`src/rtl/datapath_seq_if.sv`:
```
// Operation handshake, external register-load port and result/status bus of datapath_seq.
// state_dbg mirrors the sequencer state so checkers can bind to it.
interface datapath_seq_if #(
  parameter int WIDTH = 16,
  parameter int NREGS = 8
) ();
  localparam int AW = $clog2(NREGS);

  logic             start;
  logic [2:0]       op;
  logic [AW-1:0]    rd;
  logic [AW-1:0]    rn;
  logic [AW-1:0]    rm;
  logic             use_imm;
  logic [WIDTH-1:0] imm;
  logic [1:0]       shift;
  logic             wr_en;
  logic [AW-1:0]    wr_addr;
  logic [WIDTH-1:0] wr_data;
  logic             busy;
  logic             done;
  logic [WIDTH-1:0] result;
  logic             Z_out;
  logic             N_out;
  logic             V_out;
  logic             C_out;
  logic [2:0]       state_dbg;

  // start is taken only while busy=0; done pulses for the single cycle after writeback.
  modport master (
    output start, op, rd, rn, rm, use_imm, imm, shift, wr_en, wr_addr, wr_data,
    input  busy, done, result, Z_out, N_out, V_out, C_out, state_dbg
  );

  modport slave (
    input  start, op, rd, rn, rm, use_imm, imm, shift, wr_en, wr_addr, wr_data,
    output busy, done, result, Z_out, N_out, V_out, C_out, state_dbg
  );
endinterface

```
`src/rtl/datapath_seq.sv`:
```
// Self-sequencing datapath: register file, A/B latches, B shifter, ALU with iterative
// shift-add multiplier, result and Z/N/V/C status, driven by a start/busy/done handshake.
module datapath_seq #(
  parameter int WIDTH = 16,
  parameter int NREGS = 8
) (
  input  logic          clk,
  input  logic          reset_n,
  datapath_seq_if.slave bus
);
  localparam int AW = $clog2(NREGS);
  localparam int CW = $clog2(WIDTH) + 1;

  localparam logic [2:0] OP_MOV = 3'b000;
  localparam logic [2:0] OP_ADD = 3'b001;
  localparam logic [2:0] OP_SUB = 3'b010;
  localparam logic [2:0] OP_CMP = 3'b011;
  localparam logic [2:0] OP_AND = 3'b100;
  localparam logic [2:0] OP_MVN = 3'b101;
  localparam logic [2:0] OP_MUL = 3'b110;

  typedef enum logic [2:0] {S_IDLE, S_RDA, S_RDB, S_EXEC, S_WB} state_t;

  state_t             state_q, state_d;
  logic [2:0]         op_q;
  logic [AW-1:0]      rd_q, rn_q, rm_q;
  logic               use_imm_q;
  logic [WIDTH-1:0]   imm_q;
  logic [1:0]         shift_q;
  logic [WIDTH-1:0]   a_q, b_q, result_q;
  logic [2*WIDTH-1:0] acc_q;
  logic [CW-1:0]      cnt_q;
  logic               z_q, n_q, v_q, c_q, done_q;
  logic [WIDTH-1:0]   regs_q [NREGS];

  logic [WIDTH-1:0]   b_sel, b_shift;
  logic [WIDTH:0]     mul_sum, add_full, sub_full;
  logic [2*WIDTH-1:0] acc_step;
  logic [WIDTH-1:0]   alu_val;
  logic               alu_v, alu_c, upd_flags, upd_res, wr_reg;
  logic               accept, mul_last;

  assign accept   = (state_q == S_IDLE) && bus.start;
  assign mul_last = (cnt_q == CW'(WIDTH - 1));

  always_comb begin
    b_sel = use_imm_q ? imm_q : regs_q[rm_q];
    case (shift_q)
      2'b01:   b_shift = {b_sel[WIDTH-2:0], 1'b0};
      2'b10:   b_shift = {1'b0, b_sel[WIDTH-1:1]};
      2'b11:   b_shift = {b_sel[WIDTH-1], b_sel[WIDTH-1:1]};
      default: b_shift = b_sel;
    endcase
  end

  // Accumulator holds {partial product, remaining multiplier bits}; A is the multiplicand.
  assign mul_sum  = {1'b0, acc_q[2*WIDTH-1:WIDTH]} + (acc_q[0] ? {1'b0, a_q} : '0);
  assign acc_step = {mul_sum, acc_q[WIDTH-1:1]};
  assign add_full = {1'b0, a_q} + {1'b0, b_q};
  assign sub_full = {1'b0, a_q} - {1'b0, b_q};

  always_comb begin
    alu_val   = result_q;
    alu_v     = 1'b0;
    alu_c     = 1'b0;
    upd_flags = 1'b1;
    upd_res   = 1'b1;
    wr_reg    = 1'b1;
    case (op_q)
      OP_MOV: alu_val = b_q;
      OP_ADD: begin
        alu_val = add_full[WIDTH-1:0];
        alu_c   = add_full[WIDTH];
        alu_v   = (a_q[WIDTH-1] == b_q[WIDTH-1]) && (add_full[WIDTH-1] != a_q[WIDTH-1]);
      end
      OP_SUB, OP_CMP: begin
        alu_val = sub_full[WIDTH-1:0];
        alu_c   = ~sub_full[WIDTH];
        alu_v   = (a_q[WIDTH-1] != b_q[WIDTH-1]) && (sub_full[WIDTH-1] != a_q[WIDTH-1]);
        if (op_q == OP_CMP) begin
          upd_res = 1'b0;
          wr_reg  = 1'b0;
        end
      end
      OP_AND: alu_val = a_q & b_q;
      OP_MVN: alu_val = ~b_q;
      OP_MUL: begin
        alu_val = acc_q[WIDTH-1:0];
        alu_v   = |acc_q[2*WIDTH-1:WIDTH];
      end
      default: begin
        upd_flags = 1'b0;
        upd_res   = 1'b0;
        wr_reg    = 1'b0;
      end
    endcase
  end

  always_comb begin
    state_d = state_q;
    case (state_q)
      S_IDLE: if (bus.start) state_d = S_RDA;
      S_RDA:  state_d = S_RDB;
      S_RDB:  state_d = S_EXEC;
      S_EXEC: if (op_q != OP_MUL || mul_last) state_d = S_WB;
      S_WB:   state_d = S_IDLE;
      default: state_d = S_IDLE;
    endcase
  end

  always_ff @(posedge clk or negedge reset_n) begin
    if (!reset_n) begin
      state_q   <= S_IDLE;
      op_q      <= '0;
      rd_q      <= '0;
      rn_q      <= '0;
      rm_q      <= '0;
      use_imm_q <= 1'b0;
      imm_q     <= '0;
      shift_q   <= '0;
      a_q       <= '0;
      b_q       <= '0;
      acc_q     <= '0;
      cnt_q     <= '0;
      result_q  <= '0;
      z_q       <= 1'b0;
      n_q       <= 1'b0;
      v_q       <= 1'b0;
      c_q       <= 1'b0;
      done_q    <= 1'b0;
    end else begin
      state_q <= state_d;
      done_q  <= (state_q == S_WB);
      if (accept) begin
        op_q      <= bus.op;
        rd_q      <= bus.rd;
        rn_q      <= bus.rn;
        rm_q      <= bus.rm;
        use_imm_q <= bus.use_imm;
        imm_q     <= bus.imm;
        shift_q   <= bus.shift;
      end
      if (state_q == S_RDA) a_q <= regs_q[rn_q];
      if (state_q == S_RDB) begin
        b_q   <= b_shift;
        acc_q <= {{WIDTH{1'b0}}, b_shift};
        cnt_q <= '0;
      end
      if (state_q == S_EXEC && op_q == OP_MUL) begin
        acc_q <= acc_step;
        cnt_q <= cnt_q + 1'b1;
      end
      if (state_q == S_WB) begin
        if (upd_res) result_q <= alu_val;
        if (upd_flags) begin
          z_q <= (alu_val == '0);
          n_q <= alu_val[WIDTH-1];
          v_q <= alu_v;
          c_q <= alu_c;
        end
      end
    end
  end

  // External loads only land in IDLE, so they never race the WB-state writeback.
  always_ff @(posedge clk or negedge reset_n) begin
    if (!reset_n) begin
      for (int i = 0; i < NREGS; i++) regs_q[i] <= '0;
    end else if (state_q == S_IDLE && bus.wr_en) begin
      regs_q[bus.wr_addr] <= bus.wr_data;
    end else if (state_q == S_WB && wr_reg) begin
      regs_q[rd_q] <= alu_val;
    end
  end

  assign bus.busy      = (state_q != S_IDLE);
  assign bus.done      = done_q;
  assign bus.result    = result_q;
  assign bus.Z_out     = z_q;
  assign bus.N_out     = n_q;
  assign bus.V_out     = v_q;
  assign bus.C_out     = c_q;
  assign bus.state_dbg = state_q;
endmodule

```
`src/flat_wrapper.sv`:
```
// flat-port wrapper written by rule: the top's interface ports become plain ports
module datapath_seq_flat 
#(
  parameter int WIDTH = 16,
  parameter int NREGS = 8
)
  (clk, reset_n, bus_start, bus_op, bus_rd, bus_rn, bus_rm, bus_use_imm, bus_imm, bus_shift, bus_wr_en, bus_wr_addr, bus_wr_data, bus_busy, bus_done, bus_result, bus_Z_out, bus_N_out, bus_V_out, bus_C_out, bus_state_dbg);
  datapath_seq_if #(.WIDTH(WIDTH), .NREGS(NREGS)) bus_i ();
  input  logic clk;
  input  logic reset_n;
  input wire logic [$bits(bus_i.start)-1:0] bus_start;
  input wire logic [$bits(bus_i.op)-1:0] bus_op;
  input wire logic [$bits(bus_i.rd)-1:0] bus_rd;
  input wire logic [$bits(bus_i.rn)-1:0] bus_rn;
  input wire logic [$bits(bus_i.rm)-1:0] bus_rm;
  input wire logic [$bits(bus_i.use_imm)-1:0] bus_use_imm;
  input wire logic [$bits(bus_i.imm)-1:0] bus_imm;
  input wire logic [$bits(bus_i.shift)-1:0] bus_shift;
  input wire logic [$bits(bus_i.wr_en)-1:0] bus_wr_en;
  input wire logic [$bits(bus_i.wr_addr)-1:0] bus_wr_addr;
  input wire logic [$bits(bus_i.wr_data)-1:0] bus_wr_data;
  output wire logic [$bits(bus_i.busy)-1:0] bus_busy;
  output wire logic [$bits(bus_i.done)-1:0] bus_done;
  output wire logic [$bits(bus_i.result)-1:0] bus_result;
  output wire logic [$bits(bus_i.Z_out)-1:0] bus_Z_out;
  output wire logic [$bits(bus_i.N_out)-1:0] bus_N_out;
  output wire logic [$bits(bus_i.V_out)-1:0] bus_V_out;
  output wire logic [$bits(bus_i.C_out)-1:0] bus_C_out;
  output wire logic [$bits(bus_i.state_dbg)-1:0] bus_state_dbg;
  assign bus_i.start = bus_start;
  assign bus_i.op = bus_op;
  assign bus_i.rd = bus_rd;
  assign bus_i.rn = bus_rn;
  assign bus_i.rm = bus_rm;
  assign bus_i.use_imm = bus_use_imm;
  assign bus_i.imm = bus_imm;
  assign bus_i.shift = bus_shift;
  assign bus_i.wr_en = bus_wr_en;
  assign bus_i.wr_addr = bus_wr_addr;
  assign bus_i.wr_data = bus_wr_data;
  assign bus_busy = bus_i.busy;
  assign bus_done = bus_i.done;
  assign bus_result = bus_i.result;
  assign bus_Z_out = bus_i.Z_out;
  assign bus_N_out = bus_i.N_out;
  assign bus_V_out = bus_i.V_out;
  assign bus_C_out = bus_i.C_out;
  assign bus_state_dbg = bus_i.state_dbg;
  datapath_seq #(.WIDTH(WIDTH), .NREGS(NREGS)) u_core (.clk(clk), .reset_n(reset_n), .bus(bus_i));
endmodule
```
`config.mk`:
```
export PLATFORM = asap7
export DESIGN_NAME = datapath_seq_flat
export DESIGN_NICKNAME = d
export VERILOG_FILES = /design/src/rtl/datapath_seq_if.sv /design/src/rtl/datapath_seq.sv /design/src/flat_wrapper.sv
export SDC_FILE = /design/constraint.sdc
export NUM_CORES = 1
export LEC_CHECK = 0
export BUFFER_PORTS_ARGS = -buffer_cell BUFx2_ASAP7_75t_R
export CAP_MARGIN = 10
export CORE_ASPECT_RATIO = 1.4
export CORE_MARGIN = 0.75
export CORE_UTILIZATION = 57
export CORNER = TC
export CTS_CLUSTER_SIZE = 12
export DETAILED_ROUTE_END_ITERATION = 10
export PLACE_DENSITY = 0.84
export SLEW_MARGIN = 15
export SYNTH_ARGS = -nofsm -noshare
export SYNTH_HDL_FRONTEND = slang
export SYNTH_SLANG_ARGS = --single-unit
export TNS_END_PERCENT = 100
```
`constraint.sdc`:
```
# times in ps, capacitances in fF
create_clock -name clk -period 660 [get_ports clk]
set_clock_uncertainty 10 [all_clocks]
set_input_delay 33 -clock clk [delete_from_list [all_inputs] [get_ports clk]]
set_output_delay 33 -clock clk [all_outputs]
set_load 2 [all_outputs]
```
# Yosys cells after proc, flatten, opt, wreduce, memory -nomap -nowiden

Index checks and enable logic that the tools add are counted.

Flip-flop bits (word level): 252
Bits in latches: 0
RAM bits: 0
Memory bits (read-only): 0
Memories kept: 0

Add/sub/neg operators: 4
$mul: 0
Divide/modulo/power cells: 0
Order comparisons: 6
Equal/unequal tests: 21
Shift operators: 0
Multiplexer cells: 30
Bitwise gates (word level): 7
Reduce and logical (&&, ||, !) cells: 22

Operator list:

| operator             | number |
|---|---|
| $bwmux W128          | 2 |
| $mux W128            | 2 |
| $mux W16             | 8 |
| $bmux W16 S3         | 2 |
| $demux W16 S3        | 2 |
| $pmux W16 S6         | 1 |
| $mux W32             | 2 |
| $pmux W16 S3         | 1 |
| $add A16 B16 Y17     | 1 |
| $add A16 B17 Y17     | 1 |
| $sub A16 B16 Y17     | 1 |
| $and A16 B16 Y16     | 1 |
| $ge A4 B4 Y1 const B | 4 |
| $logic_not A16 Y1    | 1 |
| $not A16 Y16         | 1 |
| $not A3 Y4           | 4 |
| $reduce_or A16 Y1    | 1 |
| $eq A3 B2 Y1 const B | 4 |
| $eq A3 B3 Y1 const B | 4 |
| $pmux W3 S4          | 1 |
| $mux W5              | 2 |
| $logic_and A1 B1 Y1  | 8 |
| $lt A4 B1 Y1 const B | 2 |
| $reduce_or A7 Y1     | 1 |
| other kinds (22)     | 33 |

# Depth between registers and ports, before layout

Gate-level depths: netlist of the first run.

Depth in word-level cells: 8
Mapped depth: 20
Mapped depth without buffers: 18

# Worst setup path after synthesis of the first run

Ideal clock, no wire load.

Path type: reg-to-reg
Start point: register u_core.b_q[5]
End point: register u_core.z_q, in the netlist u_core.bus.Z_out
Library setup time: 27.6 ps
Data arrival time: 647.2 ps
Required time: 622.4 ps
Slack: -24.8 ps
Cell stages (with the launch flop): 20
Buffers on the path: 2
Clock period less this slack: 684.8 ps
Cells stage by stage: DFFASRHQNx1 BUFx3 XOR2x2 NOR2x1 AND2x2 AO32x1 AO21x1 AO21x1 AOI211x1 NOR2x1 FAx1 NOR2x1 OR4x1 OA21x2 BUFx6f OR5x1 OR4x1 OR5x1 OR5x1 OAI22x1

Cells in the longest elaborated chain, start to end: 3
Elaborated cells on any way between the ends: 6
Classes of those cells: add/sub (2); mux (1); bitwise (2); reduce/logical (1)

Ends and longest elaborated chain:

| what                                     | line                | source |
|---|---|---|
| start, declared                          | datapath_seq.sv:30  | `logic [WIDTH-1:0] a_q, b_q, result_q;` |
| start signal, assigned                   | datapath_seq.sv:145 | `b_q <= b_shift;` |
| $sub A16 B16 Y17 (tied with other cells) | datapath_seq.sv:60  | `assign sub_full = {1'b0, a_q} - {1'b0, b_q};` |
| $pmux W16 S6 (*)                         | datapath_seq.sv:69  | `case (op_q)` |
| $logic_not A16 Y1 (*)                    | datapath_seq.sv:156 | `z_q <= (alu_val == '0);` |
| end signal, assigned                     | datapath_seq.sv:156 |  |
| end, declared                            | datapath_seq.sv:33  | `logic z_q, n_q, v_q, c_q, done_q;` |

Every way passes the cells marked *; elsewhere a longest branch is shown, timed or not.
A chain may end at the register's enable or synchronous reset.

# Final worst setup path of the first run

Start point: register u_core.a_q[2]
End point: register u_core.z_q, in the netlist u_core.bus.Z_out

Cells in the longest elaborated chain, start to end: 3
Elaborated cells on any way between the ends: 5
Classes of those cells: add/sub (2); mux (1); bitwise (1); reduce/logical (1)

Ends and longest elaborated chain:

| what                                     | line                | source |
|---|---|---|
| start, declared                          | datapath_seq.sv:30  |  |
| start signal, assigned                   | datapath_seq.sv:143 | `if (state_q == S_RDA) a_q <= regs_q[rn_q];` |
| $sub A16 B16 Y17 (tied with other cells) | datapath_seq.sv:60  |  |
| $pmux W16 S6 (*)                         | datapath_seq.sv:69  |  |
| $logic_not A16 Y1 (*)                    | datapath_seq.sv:156 |  |

Marks and branches as above.

==> results of run 1 <==
==> critical path, cell delays in order (launching register included) <==
cell	delay, ps
DFFASRHQNx1	79
INVx2	19
OA211x2	43
OA21x2	21
OR3x1	35
AO21x2	32
AO21x1	26
AOI211x1	27
NOR2x1	28
FAx1	50
NOR2x1	17
OR4x1	45
OA21x2	23
OR5x1	47
OR4x1	39
OR5x1	45
OR5x1	43
OAI22x1	17
==> state kept, by name (all words and copies together), names as in the netlist <==
signal and flops:
u_core.bus.C_out 1, u_core.imm_q 16, u_core.rd_q 3, u_core.regs_q 128, u_core.shift_q 2, u_core.b_q 16, u_core.cnt_q 5, u_core.rn_q 3
u_core.bus.V_out 1, u_core.op_q 3, u_core.a_q 16, u_core.acc_q 32, u_core.bus.Z_out 1, u_core.bus.N_out 1, u_core.rm_q 3, u_core.bus.done 1
u_core.bus.state_dbg 3, u_core.use_imm_q 1, u_core.bus.result 16
==> placed cells by master (no fill, tap or decap), drive strengths merged <==
cell,n
AO22,51
OA222,1
AO21,175
OA211,161
OA22,12
NOR2,136
AOI221,3
OR4,14
OAI21,50
OR2,30
AOI22,33
AOI211,5
AND4,13
INV,170
AND3,48
AND5,4
AO222,2
TIEHI,252
NAND3,2
AO32,10
OR5,4
FA,5
AND2,111
XOR2,16
NAND2,171
DFFASRHQN,252
OA31,6
MAJ,28
XNOR2,37
OAI22,41
OR3,117
BUF,383
AOI21,40
OA21,72
AO221,72
==> routing by layer <==
metal  global-route usage, %  up-vias
M2                      32.8    12500
M4                      2.59      287
M6                         0        0
M7                         0        -
M3                      39.7     2318
M1                         -     8007
M5                      4.49        2
==> how the worst max path moves through the flow <==
| stage | startpoint | to | slack, ps | depth (start not counted) |
|---|---|---|---|---|
| finish | u_core.a_q[2] | u_core.bus.Z_out | -13 | 17 |
| global route | u_core.a_q[2] | u_core.bus.Z_out | -26 | 17 |
| CTS | u_core.b_q[2] | u_core.bus.Z_out | -6 | 19 |
| detailed placement | u_core.a_q[2] | u_core.bus.Z_out | -18 | 17 |
| global placement | u_core.b_q[2] | u_core.bus.Z_out | -12 | 19 |
| floorplan | u_core.a_q[1] | u_core.bus.Z_out | -10 | 20 |
==> cell families (layout without fill, tap and decap cells) <==
logic type,after synthesis,in the layout,synth area share (%)
AOI/OAI and AO/OA,734,734,31.3
and+or+nand+nor,650,650,21.0
buffers and inverters,356,553,8.09
DFF,252,252,34.7
xor gates and xnor gates,53,53,3.10
adders and majority gates,33,33,1.71
other,1,252,0.0159
==> power groups by stage <==
stage                     clock network [W]  registers (W)  logic, W
after global routing               0.000428        0.00100   0.00278
final                              0.000417       0.000991   0.00270
after detailed placement                  0       0.000995   0.00258
after global placement                    0       0.000989   0.00254
after CTS                          0.000413       0.000986   0.00265
after floorplan                           0       0.000924   0.00226
==> area by class of cell <==
class	count	share of cell area (%)
tie cells	252	3.52
well taps	192	1.79
inverters	170	2.46
multi-input cells	1470	50.2
flip-flops and latches	252	30.5
clock buffers	25	2.42
repair buffers	358	9.14
==> repair_timing <==
item	in CTS	in global routing
hold buffers	169	3
endpoints found under the setup margin	1	1
setup buffers	4	0
hold endpoints to repair	221	3
pin swaps	5	8
==> through the flow <==
| stage | instance area (µm²) | std cells |
|---|---|---|
| 2_1_floorplan | 286 | 2330 |
| 3_3_place_gp | 292 | 2517 |
| 3_5_place_dp | 292 | 2517 |
| 4_1_cts | 313 | 2715 |
| 5_1_grt | 313 | 2719 |
| 6_report | 313 | 2719 |
==> flow_summary.json, run 1 <==
{
  "status": "finished with violations",
  "violations": "negative setup slack",
  "synthArstFlopShare_pct": 100,
  "port_buffers": 78,
  "worst_slew_pin_slew_ps": 246,
  "grt_overflow": 0,
  "drv_slew": 0,
  "drt-pass1-iter-count": 4,
  "required_ps": 720,
  "min_to": "u_core.imm_q[4]",
  "setup_viol": 1,
  "finalCritPeriodShare_pct": 102,
  "p_sw_share_pct": 44.9,
  "hold_viol": 0,
  "post-route-util_pct": 65.3,
  "die_w_um": 20.1,
  "multi_input_area_um2": 157,
  "fin_nets": 2587,
  "ys.flop_type": "DFFASRHQNx1",
  "whs_ps": 2.78,
  "yosysWarnings": 1,
  "setup_tns_ps": -13.1,
  "yosys-top-cells-count": "DFFASRHQNx1, AO21x1, NAND2x1",
  "wl_um": 7800,
  "synth_cell_types": 49,
  "hold_class": "input pin to register",
  "finalCriticalPeriod_ps": 673,
  "die_h_um": 27.5,
  "combPwrFrac_pct": 65.8,
  "slew_headroom_pct": 23.2,
  "yosysMostFrequentCell": "DFFASRHQNx1",
  "p_clk_share_pct": 10.1,
  "yosys.area.top_type_share_pct": 34.7,
  "p_leak_nw": 222,
  "rows": 96,
  "rr_worst_depth": 17,
  "reg2reg_from": "u_core.a_q[2]",
  "grt_pass1_wl_um": 11500,
  "worst-setup-path-type": "register to register",
  "clk_pin_slew_ps": 12,
  "die_area_um2": 552,
  "route.m4.wl_um": 1100,
  "drt_iter0_markers": 780,
  "power.switching_w": 0.00185,
  "p_per_area_nw_per_um2": 13100,
  "holdCritStartpoint": "bus_imm[4]",
  "drc": 0,
  "route.m3.wl_um": 4390,
  "m2_length_um": 1990,
  "ant_nets": 0,
  "wire_per_inst_um": 2.87,
  "ys_seq_elements": 252,
  "synth_top_cell_by_area": "DFFASRHQNx1",
  "rsz0062_at_grt": "true",
  "rr_endpoint": "u_core.bus.Z_out",
  "whs_path_depth": 5,
  "start_util_pct": 57.3,
  "diodes": 0,
  "synthToLayoutAreaGrowth_pct": 13.9,
  "netlist_top_cells_area": "DFFASRHQNx1, OA211x2, AO21x1, NAND2x1, BUFx2",
  "ys_seq_area_share_pct": 34.7,
  "syn_area_per_cell_um2": 0.132,
  "seqCellArea_um2": 95.5,
  "cts.sink_count": 252,
  "cts_max_level": 1,
  "ios": 79,
  "cts-buffers-inserted": 24,
  "layout_setup_ws_ps": -13.1,
  "vias": 23100,
  "fmax_ghz": 1.49,
  "clockBufferDepth": 3,
  "viasPerCell": 8.51,
  "dp_hpwl_um": 5300,
  "total_power_w": 0.00411,
  "post-place-ws_ps": -18.0,
  "drive_above_1_share_pct": 34.6,
  "cp-end-kind": "register",
  "first_global_vias": 20800,
  "clk_latency_ps": 96,
  "core-area_um2": 480,
  "pwr-share-seq_pct": 24.1,
  "drv_cap": 0,
  "regToRegSetupSlack_ps": -13,
  "gp_congestion": 0.633,
  "critical_path.max_fanout": 6,
  "nFillCells": 2380,
  "ir_drop_mv": 4.27,
  "worstPathArrival_ps": 733,
  "syn_inst": 2079,
  "track_usage_pct": 16.5,
  "cts_tree": "built",
  "root_buffer": "BUFx8",
  "syn_area_um2": 275,
  "start_kind": "register",
  "grt_max_degree": 130,
  "internal_power_w": 0.00226
}
Note: power is estimated with default switching activity, not from simulation.
==> inputs of run 2 (changes only) <==
--- a/config.mk
+++ b/config.mk
@@ -13,6 +13,7 @@
 export CORNER = TC
 export CTS_CLUSTER_SIZE = 12
 export DETAILED_ROUTE_END_ITERATION = 10
+export GPL_TIMING_DRIVEN = 0
 export PLACE_DENSITY = 0.84
 export SLEW_MARGIN = 15
 export SYNTH_ARGS = -nofsm -noshare
==> run 2 against run 1 <==
The flow still finishes with violations (negative setup slack); sequential power shrank 3.8%; register-to-register slack lost 29 ps; wire length increased by 7.7%; global-route usage grew 1.3 points; sequential share of layout area decreased by 0.85 points; via count increased by 3.1%; die area is the same; setup slack lost 29 ps; clock-buffer cell count unchanged; combinational power rose by 8.5%.
==> flow_summary.json, run 2 (synthesized netlist as in run 1, its figures left out) <==
{
  "grt_overflow": 0,
  "whs_ps": 2.44,
  "dp_hpwl_um": 6360,
  "post-place-ws_ps": -90.9,
  "cts_max_level": 1,
  "critical_path.max_fanout": 4,
  "rows": 96,
  "wire_per_inst_um": 2.98,
  "rr_worst_depth": 19,
  "reg_top3": "u_core.regs_q x128, u_core.acc_q x32",
  "fmax_ghz": 1.42,
  "worst-setup-path-type": "register to register",
  "regToRegSetupSlack_ps": -42,
  "cp-end-kind": "register",
  "layout_setup_ws_ps": -42.0,
  "vias": 23900,
  "root_buffer": "BUFx8",
  "hold_class": "input pin to register",
  "diodes": 0,
  "clockBufferDepth": 3,
  "final_common_cell": "BUFx2",
  "p_per_area_nw_per_um2": 13400,
  "ant_nets": 0,
  "clk_latency_ps": 94,
  "combPwrFrac_pct": 68.2,
  "finalCritPeriodShare_pct": 106,
  "synthToLayoutAreaGrowth_pct": 17.2,
  "drv_slew": 0,
  "drc": 0,
  "drt-pass1-iter-count": 4,
  "drive_above_1_share_pct": 37.3,
  "hold_viol": 0,
  "reg2reg_from": "u_core.a_q[7]",
  "setup_viol": 1,
  "mostFrequentLayoutCells": "BUFx2, DFFASRHQNx1, TIEHIx1",
  "fin_nets": 2690,
  "cts_tree": "built",
  "rr_endpoint": "u_core.bus.Z_out",
  "track_usage_pct": 17.8,
  "die_area_um2": 552,
  "p_leak_nw": 234,
  "grt_pass1_wl_um": 12200,
  "wl_um": 8400,
  "drt_iter0_markers": 761,
  "violations": "negative setup slack",
  "worstSetupStartpoint": "u_core.a_q[7]",
  "cp-endpoint": "u_core.bus.Z_out",
  "largest_reg_flops": 128,
  "cts-buffers-inserted": 24,
  "worst_slew_pin_slew_ps": 230,
  "die_h_um": 27.5,
  "clk_pin_slew_ps": 13,
  "gp_congestion": 0.670,
  "finalCriticalPeriod_ps": 702,
  "slew_headroom_pct": 28.2,
  "ios": 79,
  "placed_cells": 2595,
  "pwr-share-seq_pct": 22.2,
  "drv_cap": 0,
  "worstPathArrival_ps": 760,
  "start_kind": "register",
  "internal_power_w": 0.00235,
  "grt_max_degree": 82,
  "die_w_um": 20.1,
  "first_global_vias": 21700,
  "core-area_um2": 480,
  "start_util_pct": 57.3,
  "rsz0062_at_grt": "true",
  "nFillCells": 2354,
  "holdCritStartpoint": "bus_imm[11]",
  "cts.sink_count": 252,
  "p_clk_share_pct": 9.7,
  "required_ps": 718,
  "power.switching_w": 0.00195,
  "ir_drop_mv": 4.04,
  "status": "finished with violations",
  "top_register": "u_core.regs_q",
  "p_sw_share_pct": 45.3,
  "viasPerCell": 8.46,
  "port_buffers": 70,
  "stdcell_count": 2822
}
-- run 2: changes by cell type in the layout (fill, tap and decap cells not counted), sizes merged --
cell / delta
BUF: +103
-- run 2: worst max-delay path, cell delays in order (launching register included) --
cell	delay (ps)
DFFASRHQNx1	58
BUFx6f	22
BUFx3	19
INVx3	9
OA211x2	40
OA31x2	26
OA31x2	29
OR3x1	30
AO21x1	26
AOI211x1	33
NOR2x1	29
FAx1	51
NOR2x1	18
OR4x1	43
OA21x2	25
OR5x1	47
OR4x1	42
OR5x1	49
OR5x1	48
OAI22x1	19
-- run 2: repair_timing --
| action | 4_1_cts | 5_1_grt |
|---|---|---|
| hold buffers | 154 | 0 |
| pin swaps | 20 | 22 |
| setup buffers | 40 | 9 |
| endpoints found under the hold margin | 297 | 0 |
| setup endpoints to repair | 3 | 3 |
| gates resized for setup | 24 | 8 |
-- run 2: power groups by stage --
stage | sequential (W) | combinational, W | clock [W]
after floorplan | 0.000924 | 0.00226 | 0
after global placement | 0.000960 | 0.00266 | 0
after detailed placement | 0.000962 | 0.00270 | 0
after CTS | 0.000950 | 0.00285 | 0.000413
after global routing | 0.000963 | 0.00300 | 0.000428
final | 0.000953 | 0.00293 | 0.000416
-- run 2: area by class of cell --
type	instances	area [µm²]	share of cell area (%)
Inverter	170	7.77	2.41
Buffer	185	15.1	4.67
Clock buffer	25	7.58	2.35
Timing Repair Buffer	276	22.4	6.96
Tie cell	252	11.0	3.42
Tap cell	192	5.60	1.74
Multi-Input combinational cell	1470	157	48.8
Sequential cell	252	95.5	29.6
-- run 2: worst min-delay path by stage --
stage	to	cells past startpoint
after floorplan	u_core.a_q[0]	0
after global placement	u_core.regs_q[101]	1
after detailed placement	u_core.bus.result[0]	1
after CTS	u_core.op_q[1]	5
after global routing	u_core.op_q[1]	5
final	u_core.imm_q[11]	5
-- run 2: per-layer routing --
layer / routed length [µm] / vias to the layer above / GRT usage [%]
M4: 1150 / 408 / 3.25
M3: 4660 / 2407 / 42.7
M2: 2040 / 12800 / 32.9
M1: - / 8213 / -
M5: 556 / 4 / 6.98
M6: 1 / 0 / 0
M7: 0 / - / 0
-- run 2: metrics by stage --
| stage | TNS, ps | power, W | util (%) | cell area (µm²) |
|---|---|---|---|---|
| 3_3_place_gp | -91.9 | 0.00362 | 61.8 | 297 |
| 6_report | -42.0 | 0.00430 | 67.1 | 322 |
| 3_5_place_dp | -114 | 0.00366 | 62.1 | 298 |
| 4_1_cts | -44.1 | 0.00421 | 66.9 | 321 |
| 2_1_floorplan | -10.4 | 0.00319 | - | 286 |
| 5_1_grt | -53.4 | 0.00439 | 67.1 | 322 |
